<file path="config.mk">
export PLATFORM = asap7
export DESIGN_NAME = hsv_to_rgb
export DESIGN_NICKNAME = d
export VERILOG_FILES = /design/src/rtl/hsv_pkg.sv /design/src/rtl/hsv_sector.sv /design/src/rtl/hsv_to_rgb.sv
export SDC_FILE = /design/constraint.sdc
export NUM_CORES = 1
export LEC_CHECK = 0
export ABC_AREA = 1
export BUFFER_PORTS_ARGS = -buffer_cell BUFx2_ASAP7_75t_R
export CAP_MARGIN = 20
export CELL_PAD_IN_SITES_DETAIL_PLACEMENT = 0
export CELL_PAD_IN_SITES_GLOBAL_PLACEMENT = 1
export CORE_ASPECT_RATIO = 1.25
export CORE_MARGIN = 2
export CORE_UTILIZATION = 35
export CORNER = TC
export CTS_CLUSTER_DIAMETER = 20
export CTS_CLUSTER_SIZE = 40
export DETAILED_ROUTE_END_ITERATION = 10
export GPL_TIMING_DRIVEN = 0
export PLACE_DENSITY = 0.64
export REMOVE_ABC_BUFFERS = 1
export SETUP_SLACK_MARGIN = 20.0
export SKIP_CTS_REPAIR_TIMING = 1
export SYNTH_ARGS = -nofsm -noshare
export SYNTH_HDL_FRONTEND = slang
export SYNTH_HIERARCHICAL = 1
export SYNTH_MINIMUM_KEEP_SIZE = 0
export SYNTH_SLANG_ARGS = --single-unit
export TNS_END_PERCENT = 50
</file>
<file path="constraint.sdc">
# times in ps, capacitances in fF
create_clock -name clk -period 960 [get_ports clk]
set_input_delay 96 -clock clk [delete_from_list [all_inputs] [get_ports clk]]
set_output_delay 96 -clock clk [all_outputs]
set_load 10 [all_outputs]
</file>
<file path="src/rtl/hsv_pkg.sv">
// Shared definitions for the HSV -> RGB decode path.
//
// Pixel word layout in the HSV domain: {H[23:15], S[14:8], V[7:0]}.
// Hue is 0..359 (codes 360..511 are illegal and clamp to 359), saturation is
// 0..127 and value is 0..255.
package hsv_pkg;

    // Field slices of the packed HSV word
    localparam int unsigned H_MSB = 23;
    localparam int unsigned H_LSB = 15;
    localparam int unsigned S_MSB = 14;
    localparam int unsigned S_LSB = 8;
    localparam int unsigned V_MSB = 7;
    localparam int unsigned V_LSB = 0;

    localparam int unsigned HUE_MAX  = 359;
    localparam int unsigned SECTOR_W = 60;

    // Q16 reciprocal of 60: x/60 ~= (x * 1093) >> 16
    localparam int unsigned RECIP_60_DEFAULT = 1093;

    // Register stages from pixel_in to pixel_out
    localparam int unsigned LATENCY = 4;

    // Hue sextant, named by the colour pair it spans
    typedef enum logic [2:0] {
        SEC_RY = 3'd0,
        SEC_YG = 3'd1,
        SEC_GC = 3'd2,
        SEC_CB = 3'd3,
        SEC_BM = 3'd4,
        SEC_MR = 3'd5
    } sector_e;

endpackage

</file>
<file path="src/rtl/hsv_sector.sv">
// Combinational hue decode: clamps hue to 0..359, then splits it into a
// 60-degree sector index and the offset inside that sector.
//
// Ports:
//   hue_i    - raw 9-bit hue code (360..511 treated as 359)
//   sector_o - sector index 0..5
//   frac_o   - offset inside the sector, 0..59
module hsv_sector
    import hsv_pkg::*;
(
    input  logic [8:0] hue_i,
    output sector_e    sector_o,
    output logic [5:0] frac_o
);

    logic [8:0] hue_clamped;
    logic [8:0] sector_base;

    always_comb begin
        // Illegal codes saturate at the top of the wheel rather than wrapping
        hue_clamped = (hue_i > 9'(HUE_MAX)) ? 9'(HUE_MAX) : hue_i;

        sector_o    = SEC_RY;
        sector_base = 9'd0;
        if (hue_clamped >= 9'(5 * SECTOR_W)) begin
            sector_o    = SEC_MR;
            sector_base = 9'(5 * SECTOR_W);
        end else if (hue_clamped >= 9'(4 * SECTOR_W)) begin
            sector_o    = SEC_BM;
            sector_base = 9'(4 * SECTOR_W);
        end else if (hue_clamped >= 9'(3 * SECTOR_W)) begin
            sector_o    = SEC_CB;
            sector_base = 9'(3 * SECTOR_W);
        end else if (hue_clamped >= 9'(2 * SECTOR_W)) begin
            sector_o    = SEC_GC;
            sector_base = 9'(2 * SECTOR_W);
        end else if (hue_clamped >= 9'(SECTOR_W)) begin
            sector_o    = SEC_YG;
            sector_base = 9'(SECTOR_W);
        end

        frac_o = 6'(hue_clamped - sector_base);
    end

endmodule

</file>
<file path="src/rtl/hsv_to_rgb.sv">
// Four-stage pipelined HSV -> RGB converter with a side-band word that is
// delayed in lock-step with the pixel. No back-pressure; every slot is
// computed whether or not it is valid.
//
// Optional build macro HSV_BYPASS_EN adds a 'bypass' input; a pixel sampled
// with bypass=1 leaves as its raw HSV word (same latency and alignment).
//
// Ports:
//   clk, rst_n  - pixel clock, asynchronous active-low reset
//   valid_in    - pixel_in / pass_in valid this cycle
//   pixel_in    - {H[23:15], S[14:8], V[7:0]}
//   pass_in     - side-band (sync/blank/coords)
//   valid_out   - pixel_out / pass_thru valid
//   pixel_out   - {R[23:16], G[15:8], B[7:0]}
//   pass_thru   - pass_in delayed by LATENCY cycles
module hsv_to_rgb
    import hsv_pkg::*;
#(
    parameter int unsigned PASS_W   = 24,
    parameter int unsigned RECIP_60 = RECIP_60_DEFAULT
) (
    input  logic              clk,
    input  logic              rst_n,
    input  logic              valid_in,
`ifdef HSV_BYPASS_EN
    input  logic              bypass,
`endif
    input  logic [23:0]       pixel_in,
    input  logic [PASS_W-1:0] pass_in,
    output logic              valid_out,
    output logic [23:0]       pixel_out,
    output logic [PASS_W-1:0] pass_thru
);

    // Alignment pipes
    logic [LATENCY-1:0] valid_q, valid_d;
    logic [PASS_W-1:0]  pass_q [LATENCY];
    logic [PASS_W-1:0]  pass_d [LATENCY];

    // Stage 1
    logic [7:0] v1_q, v1_d;
    logic [7:0] se1_q, se1_d;
    sector_e    sec1_q, sec1_d;
    logic [5:0] f1_q, f1_d;

    // Stage 2
    logic [7:0]  v2_q, v2_d;
    sector_e     sec2_q, sec2_d;
    logic [15:0] pv2_q, pv2_d;
    logic [12:0] a2_q, a2_d;
    logic [12:0] b2_q, b2_d;

    // Stage 3
    logic [7:0] v3_q, v3_d;
    sector_e    sec3_q, sec3_d;
    logic [7:0] p3_q, p3_d;
    logic [7:0] am3_q, am3_d;
    logic [7:0] bm3_q, bm3_d;

    // Stage 4
    logic [23:0] pix4_q, pix4_d;

`ifdef HSV_BYPASS_EN
    logic [LATENCY-2:0] byp_q, byp_d;
    logic [23:0]        raw_q [LATENCY-1];
    logic [23:0]        raw_d [LATENCY-1];
`endif

    // Hue decode
    sector_e    sec_in;
    logic [5:0] frac_in;
    logic [6:0] s_in;

    hsv_sector u_sector (
        .hue_i    (pixel_in[H_MSB:H_LSB]),
        .sector_o (sec_in),
        .frac_o   (frac_in)
    );

    logic [7:0] q4, t4;
    logic [7:0] r4, g4, b4;

    always_comb begin
        valid_d   = {valid_q[LATENCY-2:0], valid_in};
        pass_d[0] = pass_in;
        for (int i = 1; i < LATENCY; i++) begin
            pass_d[i] = pass_q[i-1];
        end

        // Stage 1: S=127 is stretched to 128 so that full saturation is exact
        s_in   = pixel_in[S_MSB:S_LSB];
        v1_d   = pixel_in[V_MSB:V_LSB];
        se1_d  = {1'b0, s_in} + {7'd0, s_in[6]};
        sec1_d = sec_in;
        f1_d   = frac_in;

        // Stage 2: raw products
        v2_d   = v1_q;
        sec2_d = sec1_q;
        pv2_d  = 16'(v1_q) * 16'(se1_q);
        a2_d   = 13'(se1_q) * 13'(f1_q);
        b2_d   = 13'(se1_q) * (13'(SECTOR_W) - 13'(f1_q));

        // Stage 3: p, and ramp factors normalised to 0..128 by dividing by 60
        v3_d   = v2_q;
        sec3_d = sec2_q;
        p3_d   = v2_q - 8'(pv2_q >> 7);
        am3_d  = 8'((32'(a2_q) * RECIP_60) >> 16);
        bm3_d  = 8'((32'(b2_q) * RECIP_60) >> 16);

        // Stage 4: falling (q) and rising (t) channels, then sector mux
        q4 = v3_q - 8'((16'(v3_q) * 16'(am3_q)) >> 7);
        t4 = v3_q - 8'((16'(v3_q) * 16'(bm3_q)) >> 7);
        r4 = v3_q;
        g4 = v3_q;
        b4 = v3_q;
        unique case (sec3_q)
            SEC_RY: begin r4 = v3_q; g4 = t4;   b4 = p3_q; end
            SEC_YG: begin r4 = q4;   g4 = v3_q; b4 = p3_q; end
            SEC_GC: begin r4 = p3_q; g4 = v3_q; b4 = t4;   end
            SEC_CB: begin r4 = p3_q; g4 = q4;   b4 = v3_q; end
            SEC_BM: begin r4 = t4;   g4 = p3_q; b4 = v3_q; end
            SEC_MR: begin r4 = v3_q; g4 = p3_q; b4 = q4;   end
            default: ;
        endcase
        pix4_d = {r4, g4, b4};

`ifdef HSV_BYPASS_EN
        byp_d    = {byp_q[LATENCY-3:0], bypass};
        raw_d[0] = pixel_in;
        for (int i = 1; i < LATENCY - 1; i++) begin
            raw_d[i] = raw_q[i-1];
        end
        if (byp_q[LATENCY-2]) begin
            pix4_d = raw_q[LATENCY-2];
        end
`endif
    end

    always_ff @(posedge clk or negedge rst_n) begin
        if (!rst_n) begin
            valid_q <= '0;
            for (int i = 0; i < LATENCY; i++) begin
                pass_q[i] <= '0;
            end
            v1_q   <= '0;
            se1_q  <= '0;
            sec1_q <= SEC_RY;
            f1_q   <= '0;
            v2_q   <= '0;
            sec2_q <= SEC_RY;
            pv2_q  <= '0;
            a2_q   <= '0;
            b2_q   <= '0;
            v3_q   <= '0;
            sec3_q <= SEC_RY;
            p3_q   <= '0;
            am3_q  <= '0;
            bm3_q  <= '0;
            pix4_q <= '0;
`ifdef HSV_BYPASS_EN
            byp_q <= '0;
            for (int i = 0; i < LATENCY - 1; i++) begin
                raw_q[i] <= '0;
            end
`endif
        end else begin
            valid_q <= valid_d;
            for (int i = 0; i < LATENCY; i++) begin
                pass_q[i] <= pass_d[i];
            end
            v1_q   <= v1_d;
            se1_q  <= se1_d;
            sec1_q <= sec1_d;
            f1_q   <= f1_d;
            v2_q   <= v2_d;
            sec2_q <= sec2_d;
            pv2_q  <= pv2_d;
            a2_q   <= a2_d;
            b2_q   <= b2_d;
            v3_q   <= v3_d;
            sec3_q <= sec3_d;
            p3_q   <= p3_d;
            am3_q  <= am3_d;
            bm3_q  <= bm3_d;
            pix4_q <= pix4_d;
`ifdef HSV_BYPASS_EN
            byp_q <= byp_d;
            for (int i = 0; i < LATENCY - 1; i++) begin
                raw_q[i] <= raw_d[i];
            end
`endif
        end
    end

    assign valid_out = valid_q[LATENCY-1];
    assign pass_thru = pass_q[LATENCY-1];
    assign pixel_out = pix4_q;

endmodule
</file>
* Word-level counts from Yosys, hierarchy flattened
Index checks and enable logic that the tools add are counted.
** Storage, ports and cells
- Input port bits :: 51
- ROM bits :: 0
- Word-level logic and storage cells :: 62
- Latch bits :: 0
- Output and inout bits :: 49
- Bits in writable memories :: 0
- Memories kept :: 0
- Flip-flop bits (word level) :: 236
** Cells by class
- $mul :: 7
- Reductions and logical operators :: 4
- Divide/modulo/power cells :: 0
- $lt $le $gt $ge :: 6
- Bitwise gates (word level) :: 0
- Add/subtract/negate cells :: 6
- Shift-type cells :: 0
- Equality and inequality tests :: 5
- Multiplexer cells :: 14
** Operator list (count)
- $pmux 8 s3 :: 3
- $mul 13x11->24 const B :: 2
- $mul 8x8->15 :: 3
- $mux 6 :: 5
- $sub 8x8->8 :: 3
- $ge 9x8->1 const B :: 2
- $mul 8x6->13 :: 1
- $mul 9x7->13 :: 1
- $mux 3 :: 4
- $ge 9x6->1 const B :: 1
- $ge 9x7->1 const B :: 1
- $ge 9x9->1 const B :: 1
- $gt 9x9->1 const B :: 1
- $mux 9 :: 1
- $add 7x1->8 :: 1
- $sub 6x6->7 const A :: 1
- $eq 3x2->1 const B :: 2
- $eq 3x3->1 const B :: 2
- $reduce_or 2->1 :: 3
- $sub 6x6->6 :: 1
- $eq 3x1->1 const B :: 1
- $logic_not 3->1 :: 1
- $mux 1 :: 1

* Logic depth before layout (Yosys ltp)
Gate-level depths: netlist of run 1.
- Depth after elaboration :: 9
- Depth in mapped cells :: 28
- Gate-level depth less buffers :: 27

* Cells and area by module
Netlist of run 1, hierarchy kept.
** By module, submodules not included
- hsv_to_rgb :: sequential area each 86.430 um^2, cells an instance 2194, area an instance 283.931 um^2, times used 1
- hsv_sector :: sequential area each 0.000 um^2, cells an instance 67, area an instance 6.678 um^2, times used 1

* Worst setup path before layout of run 1
No wires, ideal clock.
- Path kind :: reg-to-reg
- From :: register v3_q[3]
- To :: register pix4_q[5], in the netlist pixel_out[5]
- Setup slack :: 175.5 ps
- Stages on the path, launching flop included :: 24
- Required time :: 951.3 ps
- Buffers on the path :: 2
- Clock period less this slack :: 784.5 ps
- Setup time :: 8.7 ps
- Data arrival time :: 775.9 ps
- Cell sequence :: DFFASRHQNx1 > BUFx2 > BUFx2 > NOR2x1 > FAx1 > INVx1 > FAx1 > INVx1 > FAx1 > INVx1 > FAx1 > XOR2x2 > INVx1 > NOR2x1 > INVx1 > OAI21x1 > XNOR2x2 > FAx1 > INVx1 > MAJx2 > AOI21x1 > XOR2x2 > AND2x2 > OR3x2
** Between the ends
- Word-level cells in the longest chain between the ends :: 3
- Elaborated cells on any way between the ends :: 5
** Ends and longest elaborated chain
- start: declaration :: RTL line hsv_to_rgb.sv:54 : logic [7:0] v3_q, v3_d;
- start signal: assignment :: RTL line hsv_to_rgb.sv:181 : v3_q <= v3_d;
- $mul 8x8->15 (on tied branches) :: RTL line hsv_to_rgb.sv:113, hsv_to_rgb.sv:112
- $sub 8x8->8 (on tied branches) :: RTL line hsv_to_rgb.sv:113, hsv_to_rgb.sv:112
- $pmux 8 s3 (*) :: RTL line hsv_to_rgb.sv:117 : unique case (sec3_q)
- named net b4[5] :: RTL line hsv_to_rgb.sv:81 : logic [7:0] r4, g4, b4;
- end signal: assignment :: RTL line hsv_to_rgb.sv:186 : pix4_q <= pix4_d;
- end: declaration :: RTL line hsv_to_rgb.sv:61 : logic [23:0] pix4_q, pix4_d;
The timed path passes the listed nets; every way through them passes the cells marked *.

* Worst setup path after layout of run 1
- From :: register f1_q[0]
- To :: register b2_q[12]
** Between the ends
- Word-level cells in the longest chain between the ends :: 2
** Ends and longest elaborated chain
- start: declaration :: RTL line hsv_to_rgb.sv:44 : logic [5:0] f1_q, f1_d;
- start signal: assignment :: RTL line hsv_to_rgb.sv:149 : f1_q <= '0;
- start signal: assignment :: RTL line hsv_to_rgb.sv:175 : f1_q <= f1_d;
- $sub 6x6->7 :: RTL line hsv_to_rgb.sv:102 : b2_d = 13'(se1_q) * (13'(SECTOR_W) - 13'(f1_q));
- $mul 9x7->13 :: RTL line hsv_to_rgb.sv:102
- named net b2_d[12] :: RTL line hsv_to_rgb.sv:51 : logic [12:0] b2_q, b2_d;
- end signal: assignment :: RTL line hsv_to_rgb.sv:154 : b2_q <= '0;
- end signal: assignment :: RTL line hsv_to_rgb.sv:180 : b2_q <= b2_d;
- end: declaration :: RTL line hsv_to_rgb.sv:51
The timed path passes the listed nets, and every way through them passes these cells.

==> flow_metrics.tcl, run 1 <==
set metrics [dict create \
    finalNonFillerCells 2823 \
    max-cap-violations 0 \
    cts_tree "built" \
    h-tree-depth 1 \
    fp.dieH_um 36.2 \
    max_stage_delay_ps 108 \
    finalSetupViolCount 0 \
    cts_sinks 228 \
    synth_cell_types 41 \
    ys_ff_latch 228 \
    first_global_vias 17000 \
    multi_input_area_um2 173 \
    skew_ps 9.34 \
    cts_buffers 9 \
    avgSynthCellArea_um2 0.129 \
    drive_above_1_share_pct 22.2 \
    nets 2760 \
    firstDrtPassIters 4 \
    fin_util_pct 38.3 \
    clk_pin_slew_worst_paths_ps 25 \
    vias 16900 \
    rsz0062_at_grt "yes" \
    hold_viol_final 0 \
    crit_slowest_cell "DFFASRHQNx1" \
    required_ps 1025 \
    die_x_um 29.8 \
    cp.arrival_ps 962 \
    synthTopCellsByCount "INVx1, NOR2x1, DFFASRHQNx1" \
    status "finished clean" \
    cp-start-kind "register" \
    synthCells 2261 \
    clk_latency_ps 84 \
    via_per_inst 6.00 \
    grt_use_total_pct 5.49 \
    grt_max_degree 75 \
    timing.fmax_mhz 1120 \
    async_reset_ff_share_pct 100 \
    drt-total-wl_mm 4.84 \
    timing.final.crit_share_pct 93.4 \
    dieArea_um2 1080 \
    antenna_cells 0 \
    drcViolationCount 0 \
    dp.cells 2805 \
    core-area_um2 819 \
    crit_type "register to register" \
    maxSlewViolCount 0 \
    grt_pass1_wl_mm 8.08 \
    synthFlopType "DFFASRHQNx1" \
    portBuffers 99 \
    synth_top_area_share_pct 29.7 \
    place.gp.congestion 0.569 \
    dp_hpwl_mm 4.10 \
    end_kind "register" \
    cp.buffers_inverters 9 \
    path_delay_family "adder cells" \
    syn_to_final_growth_pct 8.05 \
    synth_area_leaders "DFFASRHQNx1, FAx1, XOR2x2" \
    yosysWarnings 33 \
    fin_crit_ps 897 \
    io_pins 100 \
    worst_pin_slew_ps 277 \
    min_path_type "input port to asynchronous set/reset pin" \
    syn_area_um2 291 \
    overflow 0 \
    relSlewSlack_pct 13.6 \
    start_util_pct 35.5 \
    ant_nets 0 \
    yosys.area.top_type "DFFASRHQNx1" \
    crit_path_max_fanout 13 \
    drtIter0Drc 420 \
    cts_max_path_buffers 3 \
    rows 118 \
    ff_latch_area_um2 86.4 \
    root_buffer "BUFx8" \
    nFillCells 4134 \
    ys_seq_area_share_pct 29.7 \
    wire_per_inst_um 1.71 \
    holdWs_ps 7.49 \
    yosysMostFrequentCell "INVx1" \
]
[cell families (layout without fill, tap and decap cells)]
logic type,Yosys count,in the layout,share of synthesized area [%]
AOI/OAI and AO/OA,316,316,12.2
xor gates and xnor gates,249,249,13.8
buffers and inverters,632,671,10.8
DFF,228,228,29.7
other,1,228,0.0151
adders and majority gates,197,197,13.5
and+or+nand+nor,638,638,20.0
[state kept, by name, indices dropped and copies added (netlist names)]
register	cells
sec3_q	3
pass_thru	24
se1_q	8
sec1_q	3
pv2_q	8
valid_q	4
pixel_out	24
pass_d	72
a2_q	12
v1_q	8
b2_q	13
v2_q	8
v3_q	8
f1_q	6
sec2_q	3
p3_q	8
bm3_q	8
am3_q	8
[through the flow]
step,setup TNS (ps),area (µm²),worst slack [ps]
CTS,-31.8,313,-9.11
floorplan,0,293,123
finish,0,314,63.3
global placement,0,309,0.340
detailed placement,-26.7,311,-9.51
global route,0,314,15.4
[cell usage in the layout, fill, tap and decap left out, types with 3 or more instances in the layout]
master       instances
AND2x2             117
AND3x1              47
AO21x1              64
AO221x1             18
AO22x1               4
AO32x1              35
AOI21x1             73
AOI22x1              7
BUFx16f              6
BUFx2               98
BUFx24               3
BUFx3                5
BUFx6f               3
BUFx8                3
DFFASRHQNx1        228
FAx1               182
INVx1              548
INVx2                3
MAJx2               15
NAND2x1             82
NAND2x2              5
NAND3x1             13
NOR2x1             324
NOR2x2              11
OA211x2              5
OA21x2              31
OAI21x1             72
OAI22x1              5
OR2x2               16
OR3x1               14
TIEHIx1            228
XNOR2x1              3
XNOR2x2             39
XOR2x1              11
XOR2x2             196
[area by class of cell]
cell class                      instances  area share, %
Inverter                              551           7.69
Timing Repair Buffer                  109           2.97
Tap cell                              296           2.75
Clock buffer                            9          0.780
Sequential cell                       228           27.5
Multi-Input combinational cell       1400           55.0
Tie cell                              228           3.18
Clock inverter                          2         0.0650
[path summary, 6_finish.rpt]
kind,from,end,slack (ps),depth (start not counted)
worst max-delay path,f1_q[0]$_DFF_PN0_,b2_q[12]$_DFF_PN0_,63,27
worst min-delay path,rst_n,pass_thru[7]$_DFF_PN0_,7,1
worst max register to register,f1_q[0]$_DFF_PN0_,b2_q[12]$_DFF_PN0_,63,27
worst min register to register,pass_d[30]$_DFF_PN0_,pass_d[6]$_DFF_PN0_,38,1
max in group asynchronous,rst_n,pass_d[29]$_DFF_PN0_,774,3
min in group clk,pass_in[9],pass_d[57]$_DFF_PN0_,10,1
[routing by layer]
layer	up-vias	routed length (µm)	global-route usage [%]
M6	0	0	0
M3	482	2710	12.8
M7	-	0	0
M2	9738	1750	11.4
M5	0	173	1.35
M1	6620	-	-
M4	108	205	0.805
Power of run 1 is not shown: default switching activity piles up to over one toggle a cycle in this logic, so the estimate is an artifact.
==> run 2: changes to the inputs <==
==> constraint.sdc (replaced) <==
# times in ps, capacitances in fF
create_clock -name clk -period 960 [get_ports clk]
set_input_delay 48 -clock clk [delete_from_list [all_inputs] [get_ports clk]]
set_output_delay 48 -clock clk [all_outputs]
set_load 10 [all_outputs]
==> run 2 against run 1 <==
Against the previous run:
- the run now ends with negative hold slack unresolved
- count of clock-buffer cells in the layout is the same
- sequential share of layout area shrank 0.74 points
- flip-flop and latch count is the same
- via count grew 2.5%
- setup slack gained 0.63 ps
==> flow_metrics.tcl, run 2 (synthesis gave the netlist of run 1 again) <==
set metrics [dict create \
    layout_commonest_cell "INVx1" \
    firstDrtPassIters 6 \
    rsz0062_at_grt "yes" \
    cp.arrival_ps 961 \
    tns_ps 0 \
    grt_use_total_pct 5.49 \
    grt.busiest_layer "M3" \
    grt_pass1_wl_mm 8.08 \
    cp.depth 27 \
    portBuffers 99 \
    finalSetupViolCount 0 \
    cts_max_path_buffers 3 \
    status "finished with violations" \
    antenna_cells 0 \
    rows 118 \
    cts_tree "built" \
    clk_pin_slew_worst_paths_ps 38 \
    start_util_pct 35.5 \
    end_kind "register" \
    drcViolationCount 0 \
    dp.cells 2805 \
    use_m3_pct 12.8 \
    grtUsagem2_pct 11.4 \
    ant_nets 0 \
    violations "negative hold slack" \
    crit_slowest_cell "DFFASRHQNx1" \
    first_global_vias 17000 \
    core-area_um2 819 \
    fin_crit_ps 896 \
    drive_above_1_share_pct 25.7 \
    vias 17400 \
    nFillCells 4155 \
    wire_per_inst_um 1.66 \
    wl_m3_mm 2.76 \
    cp.buffers_inverters 9 \
    min_path_type "input port to register" \
    hold_viol_final 2 \
    clk_latency_ps 85 \
    max-cap-violations 0 \
    crit_type "register to register" \
    drt-m2-wl_mm 1.75 \
    crit_path_max_fanout 13 \
    grtUsagem4_pct 0.805 \
    finalNonFillerCells 2942 \
    timing.final.crit_share_pct 93.3 \
    overflow 0 \
    cts_sinks 228 \
    nets 2879 \
    relSlewSlack_pct 13.4 \
    drtIter0Drc 462 \
    dieArea_um2 1080 \
    maxSlewViolCount 0 \
    largest_register_ff_count 72 \
    root_buffer "BUFx8" \
    wl_m4_um 201 \
    cp-start-kind "register" \
    required_ps 1025 \
    fp.dieH_um 36.2 \
    die_x_um 29.8 \
    final_cell_mix "INVx1, NOR2x1, DFFASRHQNx1, TIEHIx1, BUFx2" \
    fin_util_pct 39.4 \
    dp_hpwl_mm 4.10 \
    min_path_cells 3 \
    timing.fmax_mhz 1120 \
    syn_to_final_growth_pct 11.0 \
    h-tree-depth 1 \
    reg2regPathDepth 27 \
    place.gp.congestion 0.569 \
    max_stage_delay_ps 108 \
    via_per_inst 5.90 \
    grt_max_degree 75 \
    drt-total-wl_mm 4.89 \
    skew_ps 11.6 \
    holdWs_ps -2.00 \
    path_delay_family "adder cells" \
    worst_pin_slew_ps 277 \
    cts_buffers 9 \
    io_pins 100 \
]
-- run 2: cell count changes in the layout (fill, tap and decap cells not counted), sizes merged --
| cell | previous run | this run |
|---|---|---|
| BUF | 118 | 237 |
-- run 2: layout make-up --
class | instances | area [µm²] | share of cell area (%)
clock inverters | 2 | 0.204 | 0.0633
clock buffers | 9 | 2.45 | 0.759
tie cells | 228 | 9.97 | 3.09
well taps | 296 | 8.63 | 2.67
flip-flops and latches | 228 | 86.4 | 26.8
repair buffers | 228 | 18.0 | 5.58
multi-input cells | 1400 | 173 | 53.6
inverters | 551 | 24.1 | 7.48
-- run 2: layer usage --
metal,vias to the layer above,share of wire [%]
M2,9903,36
M6,0,0
M7,-,0
M1,6858,-
M4,100,4.1
M3,506,57
M5,0,3.5
-- run 2: metrics by stage --
step / worst slack, ps / hold slack [ps] / area, µm²
final: 63.9 / -2.00 / 323
after global routing: 15.4 / -7.14 / 323
after CTS: -9.11 / -44.1 / 313
after detailed placement: -9.51 / 46.9 / 311
after global placement: 0.340 / 46.6 / 309
after floorplan: 123 / 26.8 / 293
-- run 2: worst paths after layout --
path / start / endpoint / slack (ps)
worst max-delay path: f1_q[0]$_DFF_PN0_ / b2_q[12]$_DFF_PN0_ / 64
worst min-delay path: pixel_in[8] / se1_q[0]$_DFF_PN0_ / -2
worst max register to register: f1_q[0]$_DFF_PN0_ / b2_q[12]$_DFF_PN0_ / 64
worst min register to register: pass_d[30]$_DFF_PN0_ / pass_d[6]$_DFF_PN0_ / 37
max in group asynchronous: rst_n / v1_q[7]$_DFF_PN0_ / 824
min in group asynchronous: rst_n / pass_thru[21]$_DFF_PN0_ / 10
-- run 2: worst min-delay path, cell delays in order --
cell and delay, ps:
BUFx2 13, BUFx2 18, XOR2x2 26
Power of run 2 is left out for the same reason.
==> run 3: changes to the inputs <==
HOLD_SLACK_MARGIN = 10.0   (was default)
PLACE_DENSITY = 0.73   (was 0.64)
==> run 3 against run 2 <==
Against the previous run:
- the flow now finishes without violations
- routed wire length fell by 1.7%
- global-route usage fell by 0.19 points
- count of clock-buffer cells in the layout rose by 2
- clock skew fell by 1.7 ps
- critical path depth did not move
- worst hold slack improved by 17 ps
- final area rose by 1.5%
- via count rose by 1.4%
==> flow_metrics.tcl, run 3 (synthesis gave the netlist of run 1 again) <==
set metrics [dict create \
    clk_latency_ps 85 \
    ant_nets 0 \
    crit_type "register to register" \
    overflow 0 \
    rows 118 \
    fin_ws_ps 72.2 \
    nets 2925 \
    hold_viol_final 0 \
    firstDrtPassIters 4 \
    dp_hpwl_mm 3.99 \
    max_stage_delay_ps 106 \
    die_x_um 29.8 \
    fp.dieH_um 36.2 \
    fin_crit_ps 888 \
    drive_above_1_share_pct 27.0 \
    syn_to_final_growth_pct 12.7 \
    nFillCells 4034 \
    cp.buffers_inverters 9 \
    fin_util_pct 40.0 \
    timing.fmax_mhz 1130 \
    end_kind "register" \
    first_global_vias 16900 \
    largest_register_ff_count 72 \
    hold_start "pixel_in[23]" \
    root_buffer "BUFx8" \
    place.gp.congestion 0.573 \
    drtIter0Drc 383 \
    min_to "sec1_q[1]$_DFF_PN0_" \
    reg2regPathDepth 27 \
    drt-total-wl_mm 4.81 \
    max-cap-violations 0 \
    finalSetupViolCount 0 \
    crit_path_max_fanout 13 \
    maxSlewViolCount 0 \
    via_per_inst 5.89 \
    h-tree-depth 1 \
    antenna_cells 0 \
    required_ps 1028 \
    vias 17600 \
    cts_tree "built" \
    grt_max_degree 69 \
    start_util_pct 35.5 \
    min_path_cells 4 \
    drt-m2-wl_mm 1.65 \
    status "finished clean" \
    clk_pin_slew_worst_paths_ps 27 \
    cp-start-kind "register" \
    final_cell_mix "INVx1, NOR2x1, BUFx2" \
    rsz0062_at_grt "no" \
    relSlewSlack_pct 16.0 \
    crit_slowest_cell "DFFASRHQNx1" \
    wl_m3_mm 2.74 \
    io_pins 100 \
    cp.depth 27 \
    worst_pin_slew_ps 269 \
    drcViolationCount 0 \
    pre_cts_ws_ps 4.13 \
    portBuffers 99 \
    layout_commonest_cell "INVx1" \
    core-area_um2 819 \
    timing.rr.end "b2_q[12]$_DFF_PN0_" \
    min_path_type "input port to register" \
    wire_per_inst_um 1.61 \
    skew_ps 9.96 \
    cts_buffers 10 \
    cts_sinks 228 \
    path_delay_family "adder cells" \
    grt_use_total_pct 5.30 \
    timing.final.crit_share_pct 92.5 \
    cp.arrival_ps 956 \
    wl_m4_um 252 \
    grt_pass1_wl_mm 7.89 \
    dieArea_um2 1080 \
    r2r-start "f1_q[0]$_DFF_PN0_" \
    reg2reg_slack_ps 72 \
    cts_max_path_buffers 3 \
]
-- run 3: changes by cell type in the layout (fill, tap and decap cells not counted) --
| cell | previous run | this run |
|---|---|---|
| INVx5 | 2 | 0 |
| BUFx3 | 5 | 7 |
| BUFx16f | 6 | 8 |
| CKINVDCx20 | 0 | 2 |
| BUFx2 | 217 | 260 |
-- run 3: routing by layer --
metal	track usage (%)	share of wire (%)	vias up
M1	-	-	6950
M2	10.9	34	9984
M3	12.5	57	585
M4	0.833	5.2	95
M5	1.20	3.3	0
M6	0	0	0
M7	0	0	-
-- run 3: area by class of cell --
class                      count  area (µm²)  area share [%]
tie                          228        9.97            3.04
inverter                     551        24.1            7.37
tap                          296        8.63            2.64
timing repair buffer         273        21.3            6.51
clock inverter                 2        1.11           0.338
multi-input combinational   1400         173            52.8
clock buffer                  11        3.09           0.944
sequential                   228        86.4            26.4
-- run 3: through the flow --
step                std cells  hold slack [ps]  cell area [µm²]  setup TNS [ps]
finish                   2989             14.8              328               0
detailed placement       2805             46.9              311               0
floorplan                2407             26.8              293               0
global route             2989             9.58              328               0
CTS                      2818            -46.9              315           -2.53
global placement         2802             46.6              309               0
-- run 3: worst register-to-register path: stages (launching register included) --
cell	delay, ps
DFFASRHQNx1	106
INVx1	45
OA21x2	38
AND3x1	38
AND2x2	47
NOR2x1	28
INVx1	36
AND3x1	40
OR2x2	27
XOR2x2	30
FAx1	40
INVx1	18
FAx1	38
INVx1	19
FAx1	26
INVx1	17
FAx1	23
INVx1	17
FAx1	22
INVx1	17
FAx1	22
INVx1	17
FAx1	22
INVx1	17
FAx1	29
FAx1	29
XNOR2x2	33
XOR2x2	32
-- run 3: worst max path at each step --
stage,startpoint,endpoint
5_1_grt,v3_q[6]$_DFF_PN0_,pixel_out[15]$_DFF_PN0_
2_1_floorplan,f1_q[0]$_DFF_PN0_,b2_q[12]$_DFF_PN0_
3_3_place_gp,v3_q[3]$_DFF_PN0_,pixel_out[5]$_DFF_PN0_
3_5_place_dp,v3_q[3]$_DFF_PN0_,pixel_out[15]$_DFF_PN0_
4_1_cts,v3_q[3]$_DFF_PN0_,pixel_out[15]$_DFF_PN0_
6_report,f1_q[0]$_DFF_PN0_,b2_q[12]$_DFF_PN0_
Power of run 3 is left out for the same reason.
